**config.mk**
```make
export PLATFORM = ihp-sg13g2
export DESIGN_NAME = bcd_mult_seq_flat
export DESIGN_NICKNAME = d
export VERILOG_FILES = /design/src/rtl/bcd_mult_seq_if.sv /design/src/rtl/bcd_mult_seq.sv /design/src/flat_wrapper.sv
export SDC_FILE = /design/constraint.sdc
export NUM_CORES = 1
export LEC_CHECK = 0
export BUFFER_PORTS_ARGS = -buffer_cell sg13g2_buf_4
export CAP_MARGIN = 10
export CELL_PAD_IN_SITES_DETAIL_PLACEMENT = 0
export CELL_PAD_IN_SITES_GLOBAL_PLACEMENT = 2
export CORE_MARGIN = 25
export CORE_UTILIZATION = 35
export CTS_CLUSTER_SIZE = 7
export DETAILED_ROUTE_END_ITERATION = 8
export GPL_TIMING_DRIVEN = 0
export PLACE_DENSITY_LB_ADDON = 0.1
export SKIP_LAST_GASP = 1
export SYNTH_ARGS = -nofsm -noshare
export SYNTH_HDL_FRONTEND = slang
export SYNTH_SLANG_ARGS = --single-unit
export TNS_END_PERCENT = 50
```
**constraint.sdc**
```tcl
create_clock -name clk -period 2 [get_ports clk]
set_input_delay 0.3 -clock clk [delete_from_list [all_inputs] [get_ports clk]]
set_output_delay 0.3 -clock clk [all_outputs]
set_load 0.02 [all_outputs]
```
**src/rtl/bcd_mult_seq_if.sv**
```systemverilog
// Start/busy/done handshake and operand/result bus for the sequential BCD multiplier.
interface bcd_mult_seq_if #(
    parameter int unsigned NDIG = 2
);
    logic                  start;
    logic [4*NDIG-1:0]     a;
    logic [4*NDIG-1:0]     b;
    logic                  busy;
    logic                  done;
    logic                  invalid;
    logic [8*NDIG-1:0]     product;

    modport master (
        output start, a, b,
        input  busy, done, invalid, product
    );

    modport slave (
        input  start, a, b,
        output busy, done, invalid, product
    );
endinterface

```
**src/rtl/bcd_mult_seq.sv**
```systemverilog
// Sequential NDIG-digit packed-BCD multiplier using digit-serial repeated BCD addition.
module bcd_mult_seq #(
    parameter int unsigned NDIG = 2
) (
    input  logic          clk,
    input  logic          rst_n,
    bcd_mult_seq_if.slave bus
);
    localparam int unsigned OW = 4 * NDIG;
    localparam int unsigned PW = 8 * NDIG;
    localparam int unsigned PD = 2 * NDIG;
    localparam int unsigned IW = (NDIG > 1) ? $clog2(NDIG) : 1;

    typedef enum logic [1:0] {
        IDLE,
        SHIFT,
        ADD
    } state_t;

    state_t          state, state_d;
    logic [OW-1:0]   a_q, a_d;
    logic [OW-1:0]   b_q, b_d;
    logic [PW-1:0]   acc, acc_d;
    logic [PW-1:0]   product, product_d;
    logic [3:0]      cnt, cnt_d;
    logic [IW-1:0]   idx, idx_d;
    logic            busy, busy_d;
    logic            done, done_d;
    logic            invalid, invalid_d;

    // True when any digit of an operand is outside 0..9.
    function automatic logic has_bad_digit(input logic [OW-1:0] v);
        logic bad;
        bad = 1'b0;
        for (int i = 0; i < int'(NDIG); i++) begin
            if (v[4*i +: 4] > 4'd9) bad = 1'b1;
        end
        return bad;
    endfunction

    // Digit-wise BCD add with +6 correction and rippled decimal carry; final carry is always 0.
    function automatic logic [PW-1:0] bcd_add(input logic [PW-1:0] x, input logic [PW-1:0] y);
        logic [PW-1:0] s;
        logic          c;
        logic [4:0]    d;
        s = '0;
        c = 1'b0;
        for (int i = 0; i < int'(PD); i++) begin
            d = 5'(x[4*i +: 4]) + 5'(y[4*i +: 4]) + 5'(c);
            if (d > 5'd9) begin
                d = d + 5'd6;
                c = 1'b1;
            end else begin
                c = 1'b0;
            end
            s[4*i +: 4] = d[3:0];
        end
        return s;
    endfunction

    // State and datapath registers.
    always_ff @(posedge clk or negedge rst_n) begin
        if (!rst_n) begin
            state   <= IDLE;
            a_q     <= '0;
            b_q     <= '0;
            acc     <= '0;
            product <= '0;
            cnt     <= '0;
            idx     <= '0;
            busy    <= 1'b0;
            done    <= 1'b0;
            invalid <= 1'b0;
        end else begin
            state   <= state_d;
            a_q     <= a_d;
            b_q     <= b_d;
            acc     <= acc_d;
            product <= product_d;
            cnt     <= cnt_d;
            idx     <= idx_d;
            busy    <= busy_d;
            done    <= done_d;
            invalid <= invalid_d;
        end
    end

    // Next-state and next-output logic; done defaults low so it pulses for one cycle.
    always_comb begin
        state_d   = state;
        a_d       = a_q;
        b_d       = b_q;
        acc_d     = acc;
        product_d = product;
        cnt_d     = cnt;
        idx_d     = idx;
        busy_d    = busy;
        done_d    = 1'b0;
        invalid_d = invalid;

        case (state)
            IDLE: begin
                if (bus.start) begin
                    a_d = bus.a;
                    b_d = bus.b;
                    if (has_bad_digit(bus.a) || has_bad_digit(bus.b)) begin
                        done_d    = 1'b1;
                        invalid_d = 1'b1;
                        product_d = '0;
                    end else begin
                        acc_d   = '0;
                        idx_d   = IW'(NDIG - 1);
                        busy_d  = 1'b1;
                        state_d = SHIFT;
                    end
                end
            end
            SHIFT: begin
                acc_d   = {acc[PW-5:0], 4'd0};
                cnt_d   = b_q[4*int'(idx) +: 4];
                state_d = ADD;
            end
            ADD: begin
                if (cnt != 4'd0) begin
                    acc_d = bcd_add(acc, PW'(a_q));
                    cnt_d = cnt - 4'd1;
                end else if (idx != '0) begin
                    idx_d   = idx - IW'(1);
                    state_d = SHIFT;
                end else begin
                    product_d = acc;
                    done_d    = 1'b1;
                    invalid_d = 1'b0;
                    busy_d    = 1'b0;
                    state_d   = IDLE;
                end
            end
            default: state_d = IDLE;
        endcase
    end

    assign bus.busy    = busy;
    assign bus.done    = done;
    assign bus.invalid = invalid;
    assign bus.product = product;
endmodule

```
**src/flat_wrapper.sv**
```systemverilog
// flat-port wrapper written by rule: the top's interface ports become plain ports
module bcd_mult_seq_flat 
#(
    parameter int unsigned NDIG = 2
)
  (clk, rst_n, bus_start, bus_a, bus_b, bus_busy, bus_done, bus_invalid, bus_product);
  bcd_mult_seq_if #(.NDIG(NDIG)) bus_i ();
  input  logic clk;
  input  logic rst_n;
  input wire logic [$bits(bus_i.start)-1:0] bus_start;
  input wire logic [$bits(bus_i.a)-1:0] bus_a;
  input wire logic [$bits(bus_i.b)-1:0] bus_b;
  output wire logic [$bits(bus_i.busy)-1:0] bus_busy;
  output wire logic [$bits(bus_i.done)-1:0] bus_done;
  output wire logic [$bits(bus_i.invalid)-1:0] bus_invalid;
  output wire logic [$bits(bus_i.product)-1:0] bus_product;
  assign bus_i.start = bus_start;
  assign bus_i.a = bus_a;
  assign bus_i.b = bus_b;
  assign bus_busy = bus_i.busy;
  assign bus_done = bus_i.done;
  assign bus_invalid = bus_i.invalid;
  assign bus_product = bus_i.product;
  bcd_mult_seq #(.NDIG(NDIG)) u_core (.clk(clk), .rst_n(rst_n), .bus(bus_i));
endmodule
```
Yosys cells after proc, flatten, opt, wreduce, memory -nomap -nowiden
Cells that the tools add are included.
- add/subtract/negate cells: 11
- multiply operators: 0
- div/mod/pow operators: 0
- order comparisons: 8
- equal/unequal tests: 8
- shift operators: 1
- muxes and demuxes: 53
- bitwise logic cells: 0
- reduce and logical (&&, ||, !) cells: 13
- operators by type and width (cell ; count):
    $mux 16 ; 7
    $pmux 16 s3 ; 1
    $pmux 16 s2 ; 1
    $mux 1 ; 30
    $gt 5x4->1 const B ; 4
    $mux 4 ; 5
    $add 4x3->4 const B ; 4
    $gt 4x4->1 const B ; 4
    $add 4x1->5 ; 2
    $add 4x4->5 ; 2
    $reduce_and 5->1 ; 2
    $ne 2x2->1 const B ; 4
    $pmux 1 s2 ; 4
    $pmux 4 s2 ; 1
    $reduce_and 4->1 ; 2
    $shiftx 8x4->4 ; 1
    $mux 2 ; 3
    $pmux 2 s3 ; 1
    $add 5x1->5 ; 1
    $ne 2x1->1 const B ; 2
    $reduce_and 2->1 ; 2
    $reduce_bool 2->1 ; 2
    $reduce_bool 4->1 ; 1
    $sub 4x1->4 const B ; 1
    7 further kinds ; 7
- register bits: 58
- bits in latches: 0
- RAM bits: 0
- memory bits (read-only): 0
- bits of input ports: 19
- output and inout bits: 19
- word-level logic and storage cells: 104
- memories kept: 0

Longest topological paths before layout
Gate-level depths: netlist (run 1).
- word-level depth: 20
- gate-level depth with buffers: 17
- depth with buffers taken out: 11

Worst setup path before layout (run 1)
Ideal clock, no wire load.
- path kind: register to register
- start: reg u_core.acc[2]
- end: reg u_core.acc[15]
- setup time: 0.128 ns
- arrival time: 1.768 ns
- required time: 1.872 ns
- slack: 0.104 ns
- cell stages (with the launch flop): 16
- path buffers: 4
- period minus slack after synthesis: 1.896 ns
- cell sequence: dfrbpq_1 buf_8 xnor2_1 a21oi_2 a21o_1 buf_4 a21o_1 and3_1 buf_4 mux2_1 or4_1 nand3b_1 buf_2 a21o_1 mux2_1 o21ai_1
- word-level cells in the longest chain between the ends: 20
- elaborated cells on any way between the ends: 21
- those cells by class: add/sub (5); order compare (4); mux (12)
- RTL lines (item ; RTL line ; source):
    start: declaration ; bcd_mult_seq.sv:23 ; logic [PW-1:0] acc, acc_d;
    start signal: assignment ; bcd_mult_seq.sv:67 ; acc <= '0;
    start signal: assignment ; bcd_mult_seq.sv:78 ; acc <= acc_d;
    $add 4x4->5 (*) ; bcd_mult_seq.sv:49 ; d = 5'(x[4*i +: 4]) + 5'(y[4*i +: 4]) + 5'(c);
    $gt 5x4->1 (*) ; bcd_mult_seq.sv:50 ; if (d > 5'd9) begin
    $mux 1 (*) ; bcd_mult_seq.sv:50 ;
    $mux 1 (*) ; bcd_mult_seq.sv:124 ; if (cnt != 4'd0) begin
    $mux 1 (*) ; bcd_mult_seq.sv:101 ; case (state)
    $add 5x1->5 (*) ; bcd_mult_seq.sv:49 ;
    $gt 5x4->1 (*) ; bcd_mult_seq.sv:50 ;
    $mux 1 (*) ; bcd_mult_seq.sv:50 ;
    [... 4 more ...] ; - ;
    $mux 1 (*) ; bcd_mult_seq.sv:50 ;
    $mux 1 (*) ; bcd_mult_seq.sv:124 ;
    $mux 1 (*) ; bcd_mult_seq.sv:101 ;
    $add 4x1->5 (*) ; bcd_mult_seq.sv:49 ;
    $add 4x3->4 or $gt 5x4->1 (tied branches) ; bcd_mult_seq.sv:51, bcd_mult_seq.sv:50 ;
    $mux 4 (*) ; bcd_mult_seq.sv:50 ;
    $mux 16 (*) ; bcd_mult_seq.sv:124 ;
    $pmux 16 s3 (*) ; bcd_mult_seq.sv:101 ;
Every way passes the cells marked *; elsewhere a longest branch is shown, timed or not. The select of a mux whose other input is x is not followed.
A chain may end at the register's enable or synchronous reset.

Final worst setup path (run 1)
- start: reg u_core.acc[1]
- end: reg u_core.acc[10]
- word-level cells in the longest chain between the ends: 15
- elaborated cells on any way between the ends: 16
- those cells by class: add/sub (4); order compare (3); mux (9)
- RTL lines (item ; RTL line):
    $add 4x4->5 (*) ; bcd_mult_seq.sv:49
    $gt 5x4->1 (*) ; bcd_mult_seq.sv:50
    $mux 1 (*) ; bcd_mult_seq.sv:50
    $mux 1 (*) ; bcd_mult_seq.sv:124
    $mux 1 (*) ; bcd_mult_seq.sv:101
    $add 5x1->5 (*) ; bcd_mult_seq.sv:49
    $gt 5x4->1 (*) ; bcd_mult_seq.sv:50
    $mux 1 (*) ; bcd_mult_seq.sv:50
    $mux 1 (*) ; bcd_mult_seq.sv:124
    $mux 1 (*) ; bcd_mult_seq.sv:101
    $add 4x1->5 (*) ; bcd_mult_seq.sv:49
    $add 4x3->4 or $gt 5x4->1 (tied branches) ; bcd_mult_seq.sv:51, bcd_mult_seq.sv:50
    $mux 4 (*) ; bcd_mult_seq.sv:50
    $mux 16 (*) ; bcd_mult_seq.sv:124
    $pmux 16 s3 (*) ; bcd_mult_seq.sv:101
Marked as above.

==> results of run 1 <==
==> metal layers <==
layer   track usage (%)  routed length [µm]  vias up
Metal1                -                   -     1769
Metal2            14.49                7672     1575
Metal3            10.36                7195       44
Metal4                0                 254        0
Metal5                0                   0        -
==> through the flow <==
stage | TNS [ps] | instance area, µm² | hold slack (ps) | power (µW)
3_5_place_dp | -3543 | 7294 | 288.5 | 5620
5_1_grt | -1780 | 7914 | 120.9 | 7402
4_1_cts | -559.7 | 7900 | 123.5 | 6885
2_1_floorplan | 0 | 6539 | 296.8 | 4683
3_3_place_gp | -991.0 | 7076 | 283.2 | 5495
6_report | -401.7 | 7914 | 134.4 | 6903
==> sequential cells by signal (all words and copies together), names as in the netlist <==
signal              flops
u_core.bus.invalid      1
u_core.cnt              4
u_core.bus.product     16
u_core.idx              1
u_core.b_q              8
u_core.a_q              8
u_core.acc             16
u_core.bus.busy         1
u_core.state            2
u_core.bus.done         1
==> where the power goes <==
group	internal [µW]	switching [µW]
combinational	1610	1850
clock	610	353
sequential	2270	201
total	4490	2410
==> worst paths after layout <==
path                                         start                  to  depth (start not counted)
min in group asynchronous                    rst_n       u_core.acc[9]                          3
worst min register to register  u_core.bus.invalid  u_core.bus.invalid                          2
max in group asynchronous                    rst_n       u_core.a_q[0]                          5
worst max register to register       u_core.acc[1]      u_core.acc[10]                         18
worst max-delay path                 u_core.acc[1]      u_core.acc[10]                         18
worst min-delay path                      bus_a[3]       u_core.a_q[3]                          3
==> area by class of cell <==
class | count | area, µm²
clock buffers | 17 | 391.9
inverters | 32 | 176.0
repair buffers | 88 | 987.0
clock inverters | 6 | 32.66
plain buffers | 37 | 335.7
multi-input cells | 303 | 3143
flip-flops and latches | 58 | 2849
fillers | 1142 | 10060
==> synthesized netlist by cell type, drive strengths merged, types with 4 or more instances <==
cell type | number | area share, %
a21o | 14 | 2.7
a21oi | 26 | 3.9
a221oi | 9 | 2.0
a22oi | 27 | 4.5
and2 | 9 | 1.2
and3 | 5 | 0.97
and4 | 4 | 0.89
buf | 42 | 6.2
dfrbpq | 58 | 43
inv | 32 | 2.7
mux2 | 17 | 4.7
nand2 | 36 | 4.1
nand2b | 11 | 1.5
nand3 | 12 | 1.7
nand4 | 6 | 1.0
nor2 | 29 | 3.3
nor2b | 6 | 0.83
nor3 | 18 | 2.6
o21ai | 47 | 6.5
or2 | 5 | 0.69
xnor2 | 10 | 2.2
==> worst max-delay path, stage by stage (launching register included) <==
cell	delay, ps
dfrbpq_1	190
buf_8	80
xor2_1	110
nand2b_1	90
buf_1	90
a221oi_1	170
a21oi_1	80
and3_2	140
buf_8	90
buf_8	80
a21oi_2	80
o21ai_1	70
nand3b_1	60
buf_4	100
buf_8	70
buf_16	70
nand3_1	80
a221oi_1	180
a21o_1	130
==> cells by family (layout without fill, tap and decap cells) <==
| logic type | after synthesis | after routing | synth area share [%] |
|---|---|---|---|
| buf+inv | 74 | 180 | 8.880 |
| simple gates | 150 | 150 | 20.48 |
| flops | 58 | 58 | 43.46 |
| mux | 17 | 17 | 4.718 |
| xor+xnor | 13 | 13 | 2.886 |
| compound gates | 123 | 123 | 19.58 |
==> timing repair <==
| item | 4_1_cts | 5_1_grt |
|---|---|---|
| setup buffers | 19 | 2 |
| pin swaps | 18 | 3 |
| gates resized for setup | 16 | 8 |
| cloned | 0 | 0 |
| endpoints found under the setup margin | 18 | 24 |
==> flow_summary.toml, run 1 <==
[grt]
antenna_found_initial = 0
grt_pass1_vias = 3558
grt_usage_pct = 6.105
gr-total-overflow = 0
grt_pass1_wl_mm = 23.82
grt_max_degree = 17

[place]
dp_cells = 502
dp_slack_ps = -453.9
hpwlAfterDp_mm = 11.50
gp_congestion = 0.4867
port_buffers = 37

[sta]
slew_headroom_pct = 85.77
post-route-period-util_pct = 103.9
layout_setup_ws_ps = -78.47
clock_skew_ps = 5.288
slew_violations = 0
fmax_mhz = 481.1
setup_violations = 10
drv_fanout = 1
rsz0062_at_grt = "yes"
worstMarginPinSlew_ps = 356.9
fin_crit_ps = 2078
final_hold_viol_count = 0

[cells_and_area]
final_common_cell = "buf_1"
n_antenna_cell = 0
final_cell_mix = "73 x buf_1, 54 x dfrbpq_1, 47 x o21ai_1, 40 x buf_4, 37 x inv_1"
post-route-util_pct = 44.04
syn_to_final_growth_pct = 21.03
nets = 556
final_layout_size_suffix_gt1_share_pct = 16.08
fin_cells = 541

[floorplan]
rows = 35
ios = 38
fp.dieArea_um2 = 34850
core_um2 = 17970
initial_core_util_pct = 36.39
taps = 0
die_w_um = 186.7
die_y_um = 186.7

[clock_tree]
cts_root_buffer = "buf_4"
path_clk_slew_ps = 30
clockBufferDepth = 2
clock-sinks = 58
cts_tree = "done"
cts_hold_buffers = 0
h-tree-depth = 4
clk_latency_ps = 330
cts_made_buffers = 17

[synth]
syn-mean-instance-area_um2 = 15.03
syn_area_um2 = 6539
synthCells = 435
ys_ff_latch = 58
synth_ff_type = "dfrbpq_1"
synth_seq_area_share_pct = 43.46
synth_cell_types = 33
syn_nets = 454
yosysWarnings = 1

[job]
maxCapViolCount = 0

[worst_setup_path]
cp-end-kind = "flop"
arrival_ps = 2290
critPathMaxFanout = 8
startpoint_type = "flop"
ff2ff_setup_slack_ps = -80
critPathKind = "reg2reg"
crit_required_ps = 2210

[route]
drc_errors = 0
dr_total_vias = 3388
viasPerCell = 6.262
dr.first_iter.drc_count = 144
wl_per_cell_um = 27.95
drtPass1Iterations = 4
drtAntennaViolNets = 0
finalWirelength_mm = 15.12

[status]
violations = "fanout limit, setup timing"
status = "complete, but fails checks"

[power]
ir_drop_mv = 4.193
p_leak_uw = 0.6691
power.density_nw_per_um2 = 872.2

[min_path]
hold_path_class = "in2reg"
Power figures use the tool's default switching activity.
==> inputs of run 2 (changes only) <==
TNS_END_PERCENT = 5   (was 50)
==> flow_summary.toml, run 2 (same netlist as run 1, synthesis figures left out) <==
[cells_and_area]
n_antenna_cell = 0
nets = 557
syn_to_final_growth_pct = 20.95
final_cell_mix = "78 x buf_1, 56 x dfrbpq_1, 47 x o21ai_1, 40 x buf_4, 38 x inv_1"
post-route-util_pct = 44.01
final_layout_size_suffix_gt1_share_pct = 14.58
final_common_cell = "buf_1"
reg_top3 = "u_core.acc: 16 flops, u_core.bus.product: 16 flops"

[worst_setup_path]
arrival_ps = 2350
crit_required_ps = 2200
critPathMaxFanout = 5
slowest_stage = "and3_2"
startpoint_type = "flop"
critPathKind = "reg2reg"
max_stage_delay_ps = 210
crit_chain = "buf_8 > xnor2_1 > a21oi_2 > buf_1 > a221oi_1 > a21oi_1 > and3_2 > mux2_1 > or4_1 > nand3b_1 > buf_4 > buf_4 > a21o_2 > mux2_1 > o21ai_1"
cp-end-kind = "flop"

[route]
finalWirelength_mm = 15.15
wl_per_cell_um = 27.95
viasPerCell = 6.260
drtAntennaViolNets = 0
dr.first_iter.drc_count = 167
drc_errors = 0
drtPass1Iterations = 4
dr_total_vias = 3393

[power]
ir_drop_mv = 11.45
p_leak_uw = 0.6714
power_frac_clock_pct = 14.0
power.density_nw_per_um2 = 870.1
internal_power_uw = 4468
pwr-share-seq_pct = 35.9
switching_share_pct = 35.06
pwr-share-comb_pct = 50.1
p_sw_uw = 2413

[clock_tree]
clock-sinks = 58
cts_hold_buffers = 0
path_clk_slew_ps = 30
cts_tree = "done"
cts_made_buffers = 17
cts_root_buffer = "buf_4"
clockBufferDepth = 2
h-tree-depth = 4
clk_latency_ps = 330

[place]
hpwlAfterDp_mm = 11.50
dp_slack_ps = -453.9
port_buffers = 37
gp_congestion = 0.4867

[sta]
fmax_mhz = 466.0
drv_fanout = 1
clock_skew_ps = 6.440
rsz0062_at_grt = "yes"
final_hold_viol_count = 0
hold_slack_ps = 133.4
post-route-period-util_pct = 107.3
slew_headroom_pct = 85.94
layout_setup_ws_ps = -145.9
fin_crit_ps = 2146
setup_violations = 10
slew_violations = 0
tns_ps = -988.6
worstMarginPinSlew_ps = 352.6

[grt]
grt_pass1_wl_mm = 23.66
grt_usage_pct = 6.070
grt_pass1_vias = 3531
gr-total-overflow = 0
antenna_found_initial = 0
grt_max_degree = 17

[min_path]
hold_path_class = "in2reg"

[status]
status = "complete, but fails checks"
violations = "fanout limit, setup timing"

[floorplan]
rows = 35
fp.dieArea_um2 = 34850
ios = 38
initial_core_util_pct = 36.39
taps = 0
die_w_um = 186.7
core_um2 = 17970
die_y_um = 186.7

[job]
maxCapViolCount = 0
-- run 2: cell count changes in the layout (fill, tap and decap cells not counted) --
| cell | before | now |
|---|---|---|
| nor3_2 | 3 | 2 |
| buf_8 | 21 | 24 |
| nor3_1 | 15 | 16 |
| buf_16 | 1 | 0 |
| inv_1 | 37 | 38 |
| inv_2 | 1 | 0 |
| buf_1 | 73 | 78 |
| dfrbpq_1 | 54 | 56 |
| dfrbpq_2 | 4 | 2 |
| buf_2 | 7 | 1 |
-- run 2: repair_timing --
action,in CTS,in global routing
gates resized for setup,11,5
pin swaps,12,9
setup buffers,13,9
setup endpoints to repair,18,24
-- run 2: metrics by stage --
stage / cell area, µm² / power [µW] / std cells
after floorplan: 6539 / 4683 / 435
after global placement: 7076 / 5495 / 472
after detailed placement: 7294 / 5620 / 502
after CTS: 7807 / 6719 / 534
after global routing: 7909 / 7380 / 542
final: 7909 / 6882 / 542
-- run 2: area by class of cell --
type | count | area [µm²]
Buffer | 37 | 352.0
Clock buffer | 17 | 391.9
Clock inverter | 6 | 32.66
Fill cell | 1135 | 10060
Inverter | 32 | 174.2
Multi-Input combinational cell | 303 | 3135
Sequential cell | 58 | 2845
Timing Repair Buffer | 89 | 978.0
-- run 2: power by group through the flow --
stage | registers [µW] | clock network (µW) | logic (µW)
finish | 2470 | 967 | 3450
global route | 2520 | 1040 | 3820
CTS | 2470 | 984 | 3270
detailed placement | 2480 | 0 | 3140
global placement | 2480 | 0 | 3020
floorplan | 2500 | 0 | 2180
-- run 2: final timing paths --
check | startpoint | to | slack, ps | cells after the start
worst max-delay path | u_core.acc[2] | u_core.acc[15] | -150 | 15
max in group asynchronous | rst_n | u_core.cnt[1] | 900 | 5
worst min-delay path | bus_a[3] | u_core.a_q[3] | 130 | 3
worst min register to register | u_core.bus.invalid | u_core.bus.invalid | 300 | 2
min in group asynchronous | rst_n | u_core.acc[9] | 490 | 3
worst max register to register | u_core.acc[2] | u_core.acc[15] | -150 | 15
-- run 2: per-layer routing --
layer | routed length (µm) | GRT usage (%) | vias up
Metal1 | - | - | 1772
Metal2 | 7718 | 14.40 | 1573
Metal3 | 7228 | 10.31 | 48
Metal4 | 201 | 0 | 0
Metal5 | 0 | 0 | -
-- run 2: critical path, delay by kind of cell, from the launching register on --
kind / cells / cell delay [ps]
simple gates: 3 / 520
flops: 1 / 180
buf+inv: 4 / 350
compound gates: 5 / 520
mux: 2 / 320
xor+xnor: 1 / 130
